--- config.mk ---
export PLATFORM = ihp-sg13g2
export DESIGN_NAME = sat_window_accumulator_flat
export DESIGN_NICKNAME = d
export VERILOG_FILES = /design/src/rtl/sat_window_accumulator_pkg.sv /design/src/rtl/sat_window_accumulator_if.sv /design/src/rtl/sat_window_accumulator_sat_add_core.sv /design/src/rtl/sat_window_accumulator.sv /design/src/flat_wrapper.sv
export SDC_FILE = /design/constraint.sdc
export NUM_CORES = 1
export LEC_CHECK = 0
export BUFFER_PORTS_ARGS = -buffer_cell sg13g2_buf_2
export CAP_MARGIN = 20
export CORE_ASPECT_RATIO = 0.7
export CORE_MARGIN = 22
export CORE_UTILIZATION = 35
export DETAILED_ROUTE_END_ITERATION = 10
export PLACE_DENSITY = 0.65
export SLEW_MARGIN = 20
export SYNTH_ARGS = -nofsm -noshare
export SYNTH_HDL_FRONTEND = slang
export SYNTH_SLANG_ARGS = --single-unit
--- constraint.sdc ---
create_clock -name clk -period 4.7 [get_ports clk]
set_input_delay 0.47 -clock clk [delete_from_list [all_inputs] [get_ports clk]]
set_output_delay 0.47 -clock clk [all_outputs]
set_load 0.01 [all_outputs]
--- src/rtl/sat_window_accumulator_pkg.sv ---
// Shared FSM state type and clamp-constant helpers for the saturating window accumulator
// and any other datapath block that reuses sat_add_core.
package sat_acc_pkg;

  typedef enum logic {
    ACCUM  = 1'b0,
    OUTPUT = 1'b1
  } acc_state_e;

  // Largest positive two's-complement value representable in 'width' bits.
  function automatic logic signed [63:0] sat_max(input int width);
    return (64'sd1 <<< (width - 1)) - 64'sd1;
  endfunction

  // Most negative two's-complement value representable in 'width' bits.
  function automatic logic signed [63:0] sat_min(input int width);
    return -(64'sd1 <<< (width - 1));
  endfunction

endpackage

--- src/rtl/sat_window_accumulator_if.sv ---
// Sample-in / result-out handshake bundle for sat_window_accumulator.
// master = producer/consumer side, slave = the accumulator.
interface sat_window_accumulator_if #(
  parameter int DATA_WIDTH = 16
);
  logic [DATA_WIDTH-1:0] in_data;
  logic                  in_valid;
  logic                  in_ready;
  logic [DATA_WIDTH-1:0] out_data;
  logic                  out_overflow;
  logic                  out_underflow;
  logic                  out_valid;
  logic                  out_ready;

  modport master (
    output in_data, in_valid, out_ready,
    input  in_ready, out_data, out_overflow, out_underflow, out_valid
  );

  modport slave (
    input  in_data, in_valid, out_ready,
    output in_ready, out_data, out_overflow, out_underflow, out_valid
  );
endinterface

--- src/rtl/sat_window_accumulator_sat_add_core.sv ---
// sat_add_core: combinational two's-complement adder that clamps to max positive / max
// negative and reports which way it clamped.
module sat_add_core
  import sat_acc_pkg::*;
#(
  parameter int WIDTH = 16
) (
  input  logic [WIDTH-1:0] a,
  input  logic [WIDTH-1:0] b,
  output logic [WIDTH-1:0] sum,
  output logic             ovf,
  output logic             unf
);
  localparam logic [WIDTH-1:0] MAX_POS = WIDTH'(sat_max(WIDTH));
  localparam logic [WIDTH-1:0] MAX_NEG = WIDTH'(sat_min(WIDTH));

  logic [WIDTH-1:0] raw;

  always_comb begin
    raw = a + b;
    // Overflow is only possible when both operands share a sign and the result flips it.
    ovf = ~a[WIDTH-1] & ~b[WIDTH-1] &  raw[WIDTH-1];
    unf =  a[WIDTH-1] &  b[WIDTH-1] & ~raw[WIDTH-1];
    sum = ovf ? MAX_POS : (unf ? MAX_NEG : raw);
  end
endmodule

--- src/rtl/sat_window_accumulator.sv ---
// sat_window_accumulator: sums 2^LOG2_TERMS signed samples with saturation and emits one
// result plus sticky overflow/underflow per window. Define SAT_WINDOW_ACC_MEAN_EN to emit
// the rounded mean instead of the sum.
module sat_window_accumulator
  import sat_acc_pkg::*;
#(
  parameter int DATA_WIDTH = 16,
  parameter int FIXED_PNT  = 8,
  parameter int LOG2_TERMS = 2
) (
  input logic                        clk,
  input logic                        rst,
  input logic                        clear,
  sat_window_accumulator_if.slave    bus
);
  localparam int NUM_TERMS = 1 << LOG2_TERMS;
  localparam int CNT_W     = (LOG2_TERMS > 0) ? LOG2_TERMS : 1;
  localparam logic [CNT_W-1:0] LAST_CNT = CNT_W'(NUM_TERMS - 1);

  acc_state_e            state_q, state_d;
  logic [DATA_WIDTH-1:0] acc_q, acc_d;
  logic [CNT_W-1:0]      cnt_q, cnt_d;
  logic                  ovf_q, ovf_d;
  logic                  unf_q, unf_d;
  logic [DATA_WIDTH-1:0] out_data_q, out_data_d;
  logic                  out_ovf_q, out_ovf_d;
  logic                  out_unf_q, out_unf_d;

  logic [DATA_WIDTH-1:0] acc_next;
  logic                  add_ovf, add_unf;
  logic [DATA_WIDTH-1:0] result;

  sat_add_core #(.WIDTH(DATA_WIDTH)) u_add (
    .a   (acc_q),
    .b   (bus.in_data),
    .sum (acc_next),
    .ovf (add_ovf),
    .unf (add_unf)
  );

`ifdef SAT_WINDOW_ACC_MEAN_EN
  // One extra bit of headroom so the rounding bias cannot wrap near max positive.
  localparam logic signed [DATA_WIDTH:0] ROUND_BIAS = (DATA_WIDTH + 1)'(NUM_TERMS / 2);
  logic signed [DATA_WIDTH:0] mean_wide;
  assign mean_wide = ($signed({acc_next[DATA_WIDTH-1], acc_next}) + ROUND_BIAS) >>> LOG2_TERMS;
  assign result    = mean_wide[DATA_WIDTH-1:0];
`else
  assign result = acc_next;
`endif

  assign bus.in_ready      = (state_q == ACCUM);
  assign bus.out_valid     = (state_q == OUTPUT);
  assign bus.out_data      = out_data_q;
  assign bus.out_overflow  = out_ovf_q;
  assign bus.out_underflow = out_unf_q;

  always_comb begin
    // NOTE: every _d starts as its _q so no path leaves a variable unassigned (no latches).
    state_d    = state_q;
    acc_d      = acc_q;
    cnt_d      = cnt_q;
    ovf_d      = ovf_q;
    unf_d      = unf_q;
    out_data_d = out_data_q;
    out_ovf_d  = out_ovf_q;
    out_unf_d  = out_unf_q;

    if (clear) begin
      // Result registers may stay stale; they are invisible while out_valid is low.
      state_d = ACCUM;
      acc_d   = '0;
      cnt_d   = '0;
      ovf_d   = 1'b0;
      unf_d   = 1'b0;
    end else begin
      case (state_q)
        ACCUM: begin
          if (bus.in_valid) begin
            if (cnt_q == LAST_CNT) begin
              out_data_d = result;
              out_ovf_d  = ovf_q | add_ovf;
              out_unf_d  = unf_q | add_unf;
              state_d    = OUTPUT;
              acc_d      = '0;
              cnt_d      = '0;
              ovf_d      = 1'b0;
              unf_d      = 1'b0;
            end else begin
              acc_d = acc_next;
              cnt_d = cnt_q + CNT_W'(1);
              ovf_d = ovf_q | add_ovf;
              unf_d = unf_q | add_unf;
            end
          end
        end
        OUTPUT: begin
          if (bus.out_ready) state_d = ACCUM;
        end
      endcase
    end
  end

  always_ff @(posedge clk) begin
    // NOTE: non-blocking assignments so every flop samples the pre-edge values together.
    if (rst) begin
      state_q    <= ACCUM;
      acc_q      <= '0;
      cnt_q      <= '0;
      ovf_q      <= 1'b0;
      unf_q      <= 1'b0;
      out_data_q <= '0;
      out_ovf_q  <= 1'b0;
      out_unf_q  <= 1'b0;
    end else begin
      state_q    <= state_d;
      acc_q      <= acc_d;
      cnt_q      <= cnt_d;
      ovf_q      <= ovf_d;
      unf_q      <= unf_d;
      out_data_q <= out_data_d;
      out_ovf_q  <= out_ovf_d;
      out_unf_q  <= out_unf_d;
    end
  end
endmodule
--- src/flat_wrapper.sv ---
// flat-port wrapper written by rule: the top's interface ports become plain ports
module sat_window_accumulator_flat import sat_acc_pkg::*;
#(
  parameter int DATA_WIDTH = 16,
  parameter int FIXED_PNT  = 8,
  parameter int LOG2_TERMS = 2
)
  (clk, rst, clear, bus_in_data, bus_in_valid, bus_out_ready, bus_in_ready, bus_out_data, bus_out_overflow, bus_out_underflow, bus_out_valid);
  sat_window_accumulator_if #(.DATA_WIDTH(DATA_WIDTH)) bus_i ();
  input logic clk;
  input logic rst;
  input logic clear;
  input wire logic [$bits(bus_i.in_data)-1:0] bus_in_data;
  input wire logic [$bits(bus_i.in_valid)-1:0] bus_in_valid;
  input wire logic [$bits(bus_i.out_ready)-1:0] bus_out_ready;
  output wire logic [$bits(bus_i.in_ready)-1:0] bus_in_ready;
  output wire logic [$bits(bus_i.out_data)-1:0] bus_out_data;
  output wire logic [$bits(bus_i.out_overflow)-1:0] bus_out_overflow;
  output wire logic [$bits(bus_i.out_underflow)-1:0] bus_out_underflow;
  output wire logic [$bits(bus_i.out_valid)-1:0] bus_out_valid;
  assign bus_i.in_data = bus_in_data;
  assign bus_i.in_valid = bus_in_valid;
  assign bus_i.out_ready = bus_out_ready;
  assign bus_in_ready = bus_i.in_ready;
  assign bus_out_data = bus_i.out_data;
  assign bus_out_overflow = bus_i.out_overflow;
  assign bus_out_underflow = bus_i.out_underflow;
  assign bus_out_valid = bus_i.out_valid;
  sat_window_accumulator #(.DATA_WIDTH(DATA_WIDTH), .FIXED_PNT(FIXED_PNT), .LOG2_TERMS(LOG2_TERMS)) u_core (.clk(clk), .rst(rst), .clear(clear), .bus(bus_i));
endmodule
# Yosys cells after proc, flatten, opt, wreduce, memory -nomap -nowiden
# Index checks and enable logic that the tools add are counted.
# totals
register_bits	39
output_inout_bits	20
# op_classes
add_sub_neg	2
n_eq_ne	1
mux	10
n_bitwise	11
n_reduce_logical	3
# ops
op	count
two-way mux 16 bit	3
adder 16 bit	1
two-way mux 1 bit	5
inverter 1 bit	5
bitwise AND 1 bit	4
AND reduction 4 bit	1
adder 2 x 1 -> 2 bit (second input constant)	1
== test 2 bit (second input constant)	1
two-way mux 2 bit	1
OR 1 bit	2
one-hot mux 1 bit (2 select lines)	1
AND reduction 2 bit	1
OR reduction 2 bit	1

# Longest topological paths before layout
# Gate-level depths: netlist of the first run.
# depth
word_depth	6
ltp_mapped	11
depth_no_buf	9

# Hierarchy
# Synthesis of the first run repeated with hierarchy kept, for this count alone.
# unflattened
hier_cells	359
area_unflattened_um2	5239.8
# modules_own_cells
mod	n_inst	cells_per_inst	area_per_inst_um2	seq_area_each_um2
sat_window_accumulator	1	178	3304.0	1910.6
sat_add_core	1	181	1935.8	0.0

# Worst setup path before layout of the first run
# No wires, ideal clock.
# synth_path
path_type	input to register
startpoint	input port bus_in_data[1]
endpoint	register u_core.out_data_q[7] (netlist: u_core.bus.out_data[7])
setup_ps	129
arrival_time_ps	1657
t_required_ps	4571
setup_slack_ps	2915
cell_stages	11
path_buffers	2
path_cell_list	a22oi_1 > o21ai_1 > a21o_1 > a221oi_1 > buf_4 > o21ai_1 > a21o_2 > and2_2 > buf_8 > a21oi_1 > a21oi_1
# synth_via
elab_chain_len	5
word_cells_on_any_way	6
# synth_rtl
item	line_no	source
start, declared	flat_wrapper.sv:13	input wire logic [$bits(bus_i.in_data)-1:0] bus_in_data;
adder 16 bit *	sat_window_accumulator_sat_add_core.sv:20	raw = a + b;
inverter 1 bit	sat_window_accumulator_sat_add_core.sv:23	unf = a[WIDTH-1] & b[WIDTH-1] & ~raw[WIDTH-1];
bitwise AND 1 bit	sat_window_accumulator_sat_add_core.sv:23	
two-way mux 16 bit	sat_window_accumulator_sat_add_core.sv:24	sum = ovf ? MAX_POS : (unf ? MAX_NEG : raw);
two-way mux 16 bit *	sat_window_accumulator_sat_add_core.sv:24	
end signal, assigned	sat_window_accumulator.sv:120	out_data_q <= out_data_d;
end, declared	sat_window_accumulator.sv:25	logic [DATA_WIDTH-1:0] out_data_q, out_data_d;
# Every way passes the cells marked *; elsewhere a longest branch is shown, timed or not.
# A chain may end at the register's enable or synchronous reset.

# Worst setup path in the final report of the first run
# layout_path
startpoint	input port bus_in_data[7]
endpoint	register u_core.acc_q[2]
# layout_via
elab_chain_len	6
word_cells_on_any_way	7
# layout_rtl
item	line_no	source
adder 16 bit *	sat_window_accumulator_sat_add_core.sv:20	
inverter 1 bit	sat_window_accumulator_sat_add_core.sv:23	
bitwise AND 1 bit	sat_window_accumulator_sat_add_core.sv:23	
two-way mux 16 bit	sat_window_accumulator_sat_add_core.sv:24	
two-way mux 16 bit *	sat_window_accumulator_sat_add_core.sv:24	
two-way mux 16 bit *	sat_window_accumulator.sv:79	if (cnt_q == LAST_CNT) begin
end signal, assigned	sat_window_accumulator.sv:107	acc_q <= '0;
end signal, assigned	sat_window_accumulator.sv:116	acc_q <= acc_d;
end, declared	sat_window_accumulator.sv:21	logic [DATA_WIDTH-1:0] acc_q, acc_d;
# Marks and branches as above.

==> results of run 1 <==
## metrics by stage
| step | util | hold WS [ns] | area (sq um) | power [mW] |
|---|---|---|---|---|
| 3_5_place_dp | 0.404 | 0.284 | 5250 | 0.547 |
| 2_1_floorplan | - | 0.265 | 4920 | 0.524 |
| 3_3_place_gp | 0.404 | 0.283 | 5250 | 0.546 |
| 6_report | 0.415 | 0.298 | 5380 | 0.693 |
| 4_1_cts | 0.415 | 0.295 | 5380 | 0.696 |
| 5_1_grt | 0.415 | 0.310 | 5380 | 0.718 |
## placed cells by master (no fill, tap or decap), types with 8 or more instances in the layout
cell type and n:
inv_1 8, nor2_1 30, buf_4 9, xnor2_1 16, a21oi_1 46, xor2_1 12, nor3_1 15, buf_1 23
tiehi 39, o21ai_1 51, buf_2 40, dfrbpq_1 39, nand2_1 27, a21o_1 8
## layer usage
layer   routed length, microns  part of all wire  vias to the layer above  global-route usage
Metal1                       -                 -                     1300                   -
Metal2                    4880              0.50                     1114               0.119
Metal3                    4760              0.49                       46              0.0944
Metal4                     163             0.017                        0                   0
Metal5                       0                 0                        -                   0
## power by group through the flow
stage	clock network (mW)	registers, mW	logic, mW
floorplan	0	0.465	0.0587
global placement	0	0.467	0.0798
detailed placement	0	0.467	0.0804
CTS	0.154	0.461	0.0810
global route	0.166	0.461	0.0909
finish	0.150	0.461	0.0819
## final cells by class
type	count	area, sq um
flip-flops and latches	39	1910
multi-input cells	255	2480
clock buffers	9	131
clock inverters	1	5.44
repair buffers	63	530
fillers	841	7590
tie cells	39	283
inverters	7	38.1
## cell families (layout without fill, tap and decap cells)
| family | count (synthesis) | after routing | share of synthesized area |
|---|---|---|---|
| AOI/OAI and AO/OA | 119 | 119 | 0.251 |
| and+or+nand+nor | 107 | 107 | 0.192 |
| DFF | 39 | 39 | 0.412 |
| xor gates and xnor gates | 28 | 28 | 0.0875 |
| muxes | 1 | 1 | 0.00391 |
| buffers and inverters | 26 | 80 | 0.0520 |
| other | 1 | 39 | 0.00156 |
## path summary, 6_finish.rpt
path                   startpoint               to  slack [ns]  depth (start not counted)
setup reg to reg  u_core.acc_q[7]  u_core.acc_q[2]        2.64                         11
hold / removal       u_core.ovf_q     u_core.ovf_q        0.30                          2
hold reg to reg      u_core.ovf_q     u_core.ovf_q        0.30                          2
setup / recovery   bus_in_data[7]  u_core.acc_q[2]        2.61                         12
## worst min-delay path, cell delays in order (launching register included)
cell	delay (ns)
dfrbpq_1	0.19
a21oi_1	0.05
nor3_1	0.03
## state kept, by name, indices dropped and copies added (netlist names)
name and count:
u_core.acc_q 16, u_core.bus.out_data 16, u_core.bus.out_overflow 1, u_core.bus.out_underflow 1
u_core.bus.out_valid 1, u_core.cnt_q 2, u_core.ovf_q 1, u_core.unf_q 1
==> flow_metrics.py, run 1 <==
metrics = {
    "global_route": {
        "grt_pass1_vias": 2527,
        "grt_pass1_wl_mm": 15.5,
        "grt_max_degree": 9,
        "grt-ovfl-total": 0,
        "antenna_found_initial": 0,
        "track_usage": 0.0527,
    },
    "worst_setup_path": {
        "endpoint_kind": "register",
        "cp_cell_sequence": "buf_2 > xor2_1 > nand4_1 > nor2b_1 > a221oi_1 > o21ai_1 > a21o_1 > buf_1 > buf_1 > buf_1 > a21oi_1 > o21ai_1",
        "criticalPathCategory": "input port to register",
        "critPathBufInv": 4,
        "startpoint_type": "input port",
        "arrival_ns": 2.19,
        "crit_slowest_cell": "a21o_1",
        "cp_max_fo": 6,
        "cp_top_family": "compound AO/OA/AOI/OAI gates",
        "cpPeakStageDelay_ns": 0.22,
        "cp_common_cell": "buf_1",
        "cp.required_ns": 4.80,
    },
    "sta": {
        "fmax_ghz": 0.478,
        "fin_setup_tns_ns": 0,
        "finalClockSkew_ns": 0.00861,
        "setup_ws_ns": 2.61,
        "finalMaxSlewViolations": 0,
        "rsz0062_at_grt": "no",
        "relSlewSlack": 0.885,
        "period_share": 0.446,
        "drv_fanout": 0,
        "min_period_ns": 2.09,
        "hold_violations": 0,
        "setup_viol": 0,
        "tightest_slew_ns": 0.287,
    },
    "placement": {
        "dp_cells": 403,
        "gp_congestion": 0.512,
        "dp_slack_ns": 2.41,
        "io_buffers": 40,
        "dpl.hpwl_mm": 8.08,
    },
    "clock_tree": {
        "root_buffer": "buf_4",
        "hold_buffers": 0,
        "clock_sinks": 39,
        "cts_setup_buffers": 0,
        "clk_pin_slew_ns": 0.04,
        "clk_path_buf_depth": 2,
        "clk_latency_ns": 0.23,
        "cts_resized": 0,
        "cts_tree": "done",
        "cts_max_level": 3,
        "numCtsBuffers": 9,
    },
    "logic_synthesis": {
        "synthFlopType": "dfrbpq_1",
        "netlist_instances": 321,
        "ys_ff_latch": 39,
        "yosysSeqAreaShare": 0.412,
        "yosysTopAreaCellShare": 0.412,
        "synth_most_common_cell": "o21ai_1",
        "synth_cell_types": 31,
        "synth_top_area_cell": "dfrbpq_1",
        "synth_warnings": 1,
        "synthTopCellsByArea": "dfrbpq_1, o21ai_1, a21oi_1",
        "synth_common_cells": "o21ai_1, a21oi_1, dfrbpq_1",
        "syn_area_per_cell_sq_um": 14.5,
        "syn_area_sq_um": 4640,
    },
    "routing": {
        "wl_per_cell_microns": 23.7,
        "drtAntennaViolNets": 0,
        "vias_per_cell": 5.96,
        "drtIter0Drc": 145,
        "wl_mm": 9.80,
        "vias": 2460,
        "drcViolationCount": 0,
        "dr.pass1.iters": 4,
    },
    "floorplan": {
        "nWellTaps": 0,
        "dieArea_sq_um": 25500,
        "pin_count": 41,
        "die_x_microns": 182,
        "start_util": 0.358,
        "die_h_microns": 140,
        "core_area_sq_um": 13000,
        "row_count": 25,
    },
    "pwr": {
        "p_clk_frac": 0.216,
        "switching_share": 0.193,
        "switchingPower_mw": 0.134,
        "pwr-share-seq": 0.666,
        "pwr-share-comb": 0.118,
        "p_leak_nw": 490,
        "ir_drop_uv": 2420,
        "power_density_nw_per_um2": 129,
        "p_int_mw": 0.558,
    },
    "run": {
        "drv_cap": 0,
    },
    "hold_path": {
        "holdCritPathClass": "register to register",
    },
    "layout": {
        "diodes": 0,
        "drive_above_1_share": 0.136,
        "stdcell_count": 413,
        "areaGrowthSynthToFinish_pct": 15.9,
        "fin_nets": 435,
    },
    "run_status": {
        "status": "finished, final reports clean",
    },
}
No activity file was read; power rests on OpenSTA's default activity.
==> inputs of run 2 (changes only) <==
--- a/config.mk
+++ b/config.mk
@@ -5,13 +5,14 @@
 export SDC_FILE = /design/constraint.sdc
 export NUM_CORES = 1
 export LEC_CHECK = 0
+export ABC_AREA = 1
 export BUFFER_PORTS_ARGS = -buffer_cell sg13g2_buf_2
 export CAP_MARGIN = 20
 export CORE_ASPECT_RATIO = 0.7
 export CORE_MARGIN = 22
 export CORE_UTILIZATION = 35
 export DETAILED_ROUTE_END_ITERATION = 10
-export PLACE_DENSITY = 0.65
+export PLACE_DENSITY = 0.66
 export SLEW_MARGIN = 20
 export SYNTH_ARGS = -nofsm -noshare
 export SYNTH_HDL_FRONTEND = slang
==> constraint.sdc (replaced) <==
create_clock -name clk -period 2.1 [get_ports clk]
set_input_delay 0.21 -clock clk [delete_from_list [all_inputs] [get_ports clk]]
set_output_delay 0.21 -clock clk [all_outputs]
set_load 0.01 [all_outputs]
==> run 2 against run 1 <==
  * Total power grew 120%
  * Clock power grew 120%
  * Critical path depth increased by 13
  * Synthesized area is 7.7% lower
  * Sequential share of layout area fell by 0.19 points
  * Die area fell by 5.6%
  * Global-route usage is 0.36 points lower
  * Via count down 9.9%
  * Wire length shrank 9.2%
  * Design area increased by 0.74%
  * Clock skew is 0.0032 ns lower
  * Sequential cell count is the same
  * Critical path type is now register to register
  * Largest cell class unchanged
  * Largest power group unchanged
==> flow_metrics.py, run 2 <==
metrics = {
    "placement": {
        "dpl.hpwl_mm": 6.79,
        "gp_congestion": 0.480,
        "post_dp_cell_area_sq_um": 4960,
        "dp_slack_ns": -0.0164,
        "io_buffers": 40,
    },
    "floorplan": {
        "row_count": 24,
        "dieArea_sq_um": 24100,
        "nWellTaps": 0,
        "die_x_microns": 176,
        "start_util": 0.358,
        "pin_count": 41,
        "core_area_sq_um": 12000,
        "die_h_microns": 137,
    },
    "worst_setup_path": {
        "endpoint_kind": "register",
        "criticalPathCategory": "register to register",
        "startpoint_type": "register",
        "cp.required_ns": 2.21,
        "arrival_ns": 2.11,
        "cp_max_fo": 7,
    },
    "sta": {
        "relSlewSlack": 0.906,
        "tightest_slew_ns": 0.236,
        "finalMaxSlewViolations": 0,
        "period_share": 0.954,
        "hold_violations": 0,
        "finalClockSkew_ns": 0.00542,
        "drv_fanout": 0,
        "min_period_ns": 2.00,
        "fin_setup_tns_ns": 0,
        "setup_ws_ns": 0.0976,
        "fmax_ghz": 0.499,
        "holdWs_ns": 0.201,
        "setup_viol": 0,
        "rsz0062_at_grt": "yes",
    },
    "global_route": {
        "antenna_found_initial": 0,
        "grt_pass1_wl_mm": 13.2,
        "grt-ovfl-total": 0,
        "grt_pass1_vias": 2215,
        "track_usage": 0.0491,
        "grt_max_degree": 9,
    },
    "logic_synthesis": {
        "synthTopCellsByArea": "dfrbpq_1, nand2_1, nor2_1",
        "synthFlopType": "dfrbpq_1",
        "synth_top_area_cell": "dfrbpq_1",
        "synth_most_common_cell": "nand2_1",
        "ys_ff_latch": 39,
        "yosysSeqAreaShare": 0.446,
        "synth_common_cells": "nand2_1, nor2_1, dfrbpq_1",
        "yosysTopAreaCellShare": 0.446,
        "syn_area_per_cell_sq_um": 13.5,
        "synth_cell_types": 23,
        "synth_warnings": 1,
        "netlist_instances": 318,
        "syn_area_sq_um": 4290,
    },
    "pwr": {
        "p_leak_nw": 425,
        "ir_drop_uv": 4310,
        "power_density_nw_per_um2": 285,
    },
    "clock_tree": {
        "root_buffer": "buf_4",
        "clk_path_buf_depth": 2,
        "cts_max_level": 3,
        "clock_sinks": 39,
        "cts_tree": "done",
        "numCtsBuffers": 9,
        "clk_pin_slew_ns": 0.05,
        "clk_latency_ns": 0.23,
        "hold_buffers": 0,
    },
    "routing": {
        "wl_per_cell_microns": 20.7,
        "dr.pass1.iters": 4,
        "vias": 2217,
        "vias_per_cell": 5.17,
        "wl_mm": 8.89,
        "drtIter0Drc": 83,
        "drcViolationCount": 0,
        "drtAntennaViolNets": 0,
    },
    "layout": {
        "drive_above_1_share": 0.291,
        "multi_input_area_sq_um": 2300,
        "fin_nets": 451,
        "stdcell_area_sq_um": 5420,
        "fillCellCount": 779,
        "diodes": 0,
        "final_common_cell": "nand2_1",
        "mostFrequentLayoutCells": "nand2_1, nand2_2, buf_2, tiehi, dfrbpq_1",
        "regArea_sq_um": 1910,
        "final_util": 0.453,
        "areaGrowthSynthToFinish_pct": 26.5,
    },
    "hold_path": {
        "holdCritPathClass": "input port to register",
    },
    "run_status": {
        "status": "finished, final reports clean",
    },
    "run": {
        "drv_cap": 0,
    },
}
run 2: changes by cell type in the layout (fill, tap and decap cells not counted), sizes merged, moves of 4 or more:
| cell | delta |
|---|---|
| nand2b | -5 |
| xnor2 | -7 |
| a22oi | -4 |
| o21ai | -29 |
| a21o | -9 |
| nand2 | +85 |
| nand4 | -5 |
| a21oi | -23 |
| nor2 | +17 |
| a221oi | -5 |
| nor3 | -12 |
| buf | +10 |
| and2 | -5 |
| inv | +16 |
run 2: final timing paths:
kind | slack (ns) | to | depth (start not counted) | from
worst min-delay path | 0.20 | u_core.cnt_q[0] | 4 | rst
worst max-delay path | 0.1 | u_core.acc_q[6] | 25 | u_core.acc_q[0]
worst max register to register | 0.1 | u_core.acc_q[6] | 25 | u_core.acc_q[0]
worst min register to register | 0.30 | u_core.cnt_q[1] | 2 | u_core.cnt_q[1]
run 2: layout make-up:
cell class                      count  share of cell area
Clock buffer                        9              0.0241
Timing Repair Buffer               73               0.120
Clock inverter                      1             0.00100
Sequential cell                    39               0.353
Inverter                           23              0.0241
Tie cell                           39              0.0522
Multi-Input combinational cell    245               0.425
run 2: kinds of logic after synthesis:
group,after synthesis,share of synthesized area
DFF,39,0.446
xor gates and xnor gates,18,0.0610
and+or+nand+nor,178,0.331
other,1,0.00169
buffers and inverters,33,0.0555
AOI/OAI and AO/OA,49,0.105
run 2: routing by layer:
| layer | GRT usage | wire length (microns) | up-vias |
|---|---|---|---|
| Metal3 | 0.0833 | 3920 | 41 |
| Metal2 | 0.116 | 4800 | 964 |
| Metal5 | 0 | 0 | - |
| Metal1 | - | - | 1212 |
| Metal4 | 0.00118 | 180 | 0 |
run 2: timing repair:
item,4_1_cts,5_1_grt
resized for setup,0,50
setup buffers,0,16
setup endpoints to repair,0,30
run 2: where the power goes:
group	switching, mW	internal (mW)
Clock	0.172	0.159
Sequential	0.00728	1.02
Combinational	0.115	0.0714
Total	0.294	1.25
run 2: through the flow:
step / total power [mW] / std cells
after CTS: 1.53 / 413
after floorplan: 1.15 / 356
after detailed placement: 1.20 / 403
after global placement: 1.19 / 403
after global routing: 1.60 / 429
final: 1.55 / 429
run 2: critical path, stage by stage (launching register included):
cell,delay [ns]
dfrbpq_2,0.21
nand2_2,0.06
o21ai_1,0.13
nand2_1,0.09
nand2_2,0.05
nand2_2,0.05
nand3_1,0.06
nand3_1,0.10
nand2_2,0.06
nand2_2,0.05
nand2_2,0.04
nand2_2,0.04
nand2_2,0.04
nand2_2,0.05
nand2_2,0.04
nand2_2,0.06
nand2_2,0.04
nand3_1,0.09
nand2_1,0.07
nand2_2,0.09
inv_4,0.03
nand2_2,0.10
buf_8,0.13
nand2_1,0.07
nand2_2,0.06
a21oi_2,0.06
==> inputs of run 3 (changes only) <==
--- a/config.mk
+++ b/config.mk
@@ -13,6 +13,7 @@
 export CORE_UTILIZATION = 35
 export DETAILED_ROUTE_END_ITERATION = 10
 export PLACE_DENSITY = 0.66
+export SETUP_SLACK_MARGIN = 0.3
 export SLEW_MARGIN = 20
 export SYNTH_ARGS = -nofsm -noshare
 export SYNTH_HDL_FRONTEND = slang
==> run 3 against run 2 <==
  * The run now ends with negative setup slack unresolved
  * Critical path depth is 1 higher
  * Non-clock buffer count is 49 higher
  * Design area is 8.0% higher
  * Setup slack worse by 0.20 ns
  * Sequential power hardly changed
  * Clock-buffer cell count stayed put
  * Global-route usage is 0.85 points higher
  * Critical path type unchanged
  * Largest power group unchanged
==> flow_metrics.py, run 3 (synthesized netlist as in run 2, its figures left out) <==
metrics = {
    "hold_path": {
        "min_from": "rst",
        "holdCritPathClass": "input port to register",
        "min_to": "u_core.cnt_q[0]",
        "hold_depth": 4,
    },
    "clock_tree": {
        "cts_max_level": 3,
        "clk_latency_ns": 0.23,
        "clk_path_buf_depth": 2,
        "hold_buffers": 0,
        "root_buffer": "buf_4",
        "cts_tree": "done",
        "clk_pin_slew_ns": 0.04,
        "clock_sinks": 39,
        "numCtsBuffers": 9,
    },
    "floorplan": {
        "pin_count": 41,
        "start_util": 0.358,
        "die_h_microns": 137,
        "die_x_microns": 176,
        "nWellTaps": 0,
        "core_area_sq_um": 12000,
        "dieArea_sq_um": 24100,
        "row_count": 24,
    },
    "placement": {
        "dp_cells": 403,
        "gp_congestion": 0.480,
        "io_buffers": 40,
        "dpl.hpwl_mm": 6.79,
    },
    "worst_setup_path": {
        "cp.required_ns": 2.20,
        "cp_common_cell": "buf_1",
        "worst-path-stages": 26,
        "crit_slowest_cell": "dfrbpq_2",
        "startpoint_type": "register",
        "r2r-start": "u_core.acc_q[0]",
        "cp_top_family": "buffers and inverters",
        "cpPeakStageDelay_ns": 0.20,
        "reg2reg_slack_ns": -0.1,
        "endpoint_kind": "register",
        "cp_max_fo": 2,
        "criticalPathCategory": "register to register",
        "ff2ff_path_depth": 26,
        "rr_endpoint": "u_core.bus.out_data[2]",
        "arrival_ns": 2.30,
        "critPathBufInv": 19,
    },
    "pwr": {
        "ir_drop_uv": 1410,
        "total_power_mw": 1.57,
        "power_density_nw_per_um2": 269,
        "p_leak_nw": 405,
    },
    "global_route": {
        "track_usage": 0.0576,
        "antenna_found_initial": 0,
        "grt_max_degree": 9,
        "grt_pass1_vias": 2496,
        "grt_pass1_wl_mm": 15.5,
        "grt-ovfl-total": 0,
    },
    "run_status": {
        "violations": "negative setup slack",
        "status": "finished with violations",
    },
    "routing": {
        "dr.pass1.iters": 4,
        "vias": 2432,
        "wl_mm": 10.1,
        "drtAntennaViolNets": 0,
        "drtIter0Drc": 128,
        "vias_per_cell": 5.09,
        "wl_per_cell_microns": 21.2,
        "drcViolationCount": 0,
    },
    "sta": {
        "fmax_ghz": 0.455,
        "finalMaxSlewViolations": 0,
        "hold_violations": 0,
        "setup_ws_ns": -0.0989,
        "drv_fanout": 0,
        "period_share": 1.05,
        "min_period_ns": 2.20,
        "finalClockSkew_ns": 0.00636,
        "rsz0062_at_grt": "yes",
        "setup_viol": 3,
        "tightest_slew_ns": 0.293,
        "relSlewSlack": 0.883,
    },
    "run": {
        "drv_cap": 0,
    },
    "layout": {
        "fin_nets": 500,
        "diodes": 0,
        "mostFrequentLayoutCells": "buf_1, nand2_1, buf_2, nand2_2, tiehi",
        "stdcell_count": 478,
        "drive_above_1_share": 0.320,
        "final_common_cell": "buf_1",
        "areaGrowthSynthToFinish_pct": 36.6,
    },
}
## run 3: changes by cell type in the layout (fill, tap and decap cells not counted), moves of 2 or more
cell,delta
buf_1,+34
buf_2,+14
nand2_1,-7
nand2_2,+7
nor2_1,-6
nor2_2,+6
a21oi_1,+2
a21oi_2,-2
## run 3: final cells by class
class                   count  area (sq um)
inverters                  23           131
clock inverters             1          5.44
repair buffers            122          1040
fillers                   749          6120
tie cells                  39           283
multi-input cells         245          2350
flip-flops and latches     39          1920
clock buffers               9           131
## run 3: power by group
part,internal (mW),switching [mW],total (mW)
Clock,0.159,0.175,0.334
Sequential,1.02,0.00730,1.03
Combinational,0.0866,0.126,0.212
## run 3: worst max path at each step
stage                          from                     end  slack, ns
floorplan            bus_in_data[0]         u_core.acc_q[0]       0.32
global route        u_core.acc_q[0]  u_core.bus.out_data[2]      -0.19
detailed placement   bus_in_data[0]         u_core.acc_q[2]      -0.02
CTS                 u_core.acc_q[1]         u_core.acc_q[2]       0.21
finish              u_core.acc_q[0]  u_core.bus.out_data[2]       -0.1
global placement     bus_in_data[0]         u_core.acc_q[3]       0.06
## run 3: per-layer routing
| layer | up-vias | wire [microns] | track usage |
|---|---|---|---|
| Metal1 | 1306 | - | - |
| Metal2 | 1051 | 5470 | 0.147 |
| Metal3 | 75 | 4090 | 0.0881 |
| Metal4 | 0 | 561 | 0.00393 |
| Metal5 | - | 0 | 0 |
## run 3: metrics by stage
step                utilization  worst slack [ns]  setup TNS (ns)  cell area (sq um)  hold WS [ns]
detailed placement        0.415           -0.0164         -0.0236               4960         0.295
finish                    0.489           -0.0989          -0.186               5860         0.202
global route              0.489            -0.190           -2.27               5860         0.172
CTS                       0.472             0.214               0               5660         0.186
global placement          0.415            0.0602               0               4960         0.285
floorplan                     -             0.325               0               4560         0.267
## run 3: worst reg2reg max path, delay by kind of cell (launching register included)
kind                      cells  stage delay, ns
buffers and inverters        19            1.31
xor gates and xnor gates      1            0.12
DFF                           1            0.20
and+or+nand+nor               5            0.30
AOI/OAI and AO/OA             1            0.14
## run 3: what timing repair did
item | CTS | global route
gates resized for setup | 29 | 48
pin swaps | 12 | 22
endpoints found under the setup margin | 34 | 36
setup buffers | 59 | 6
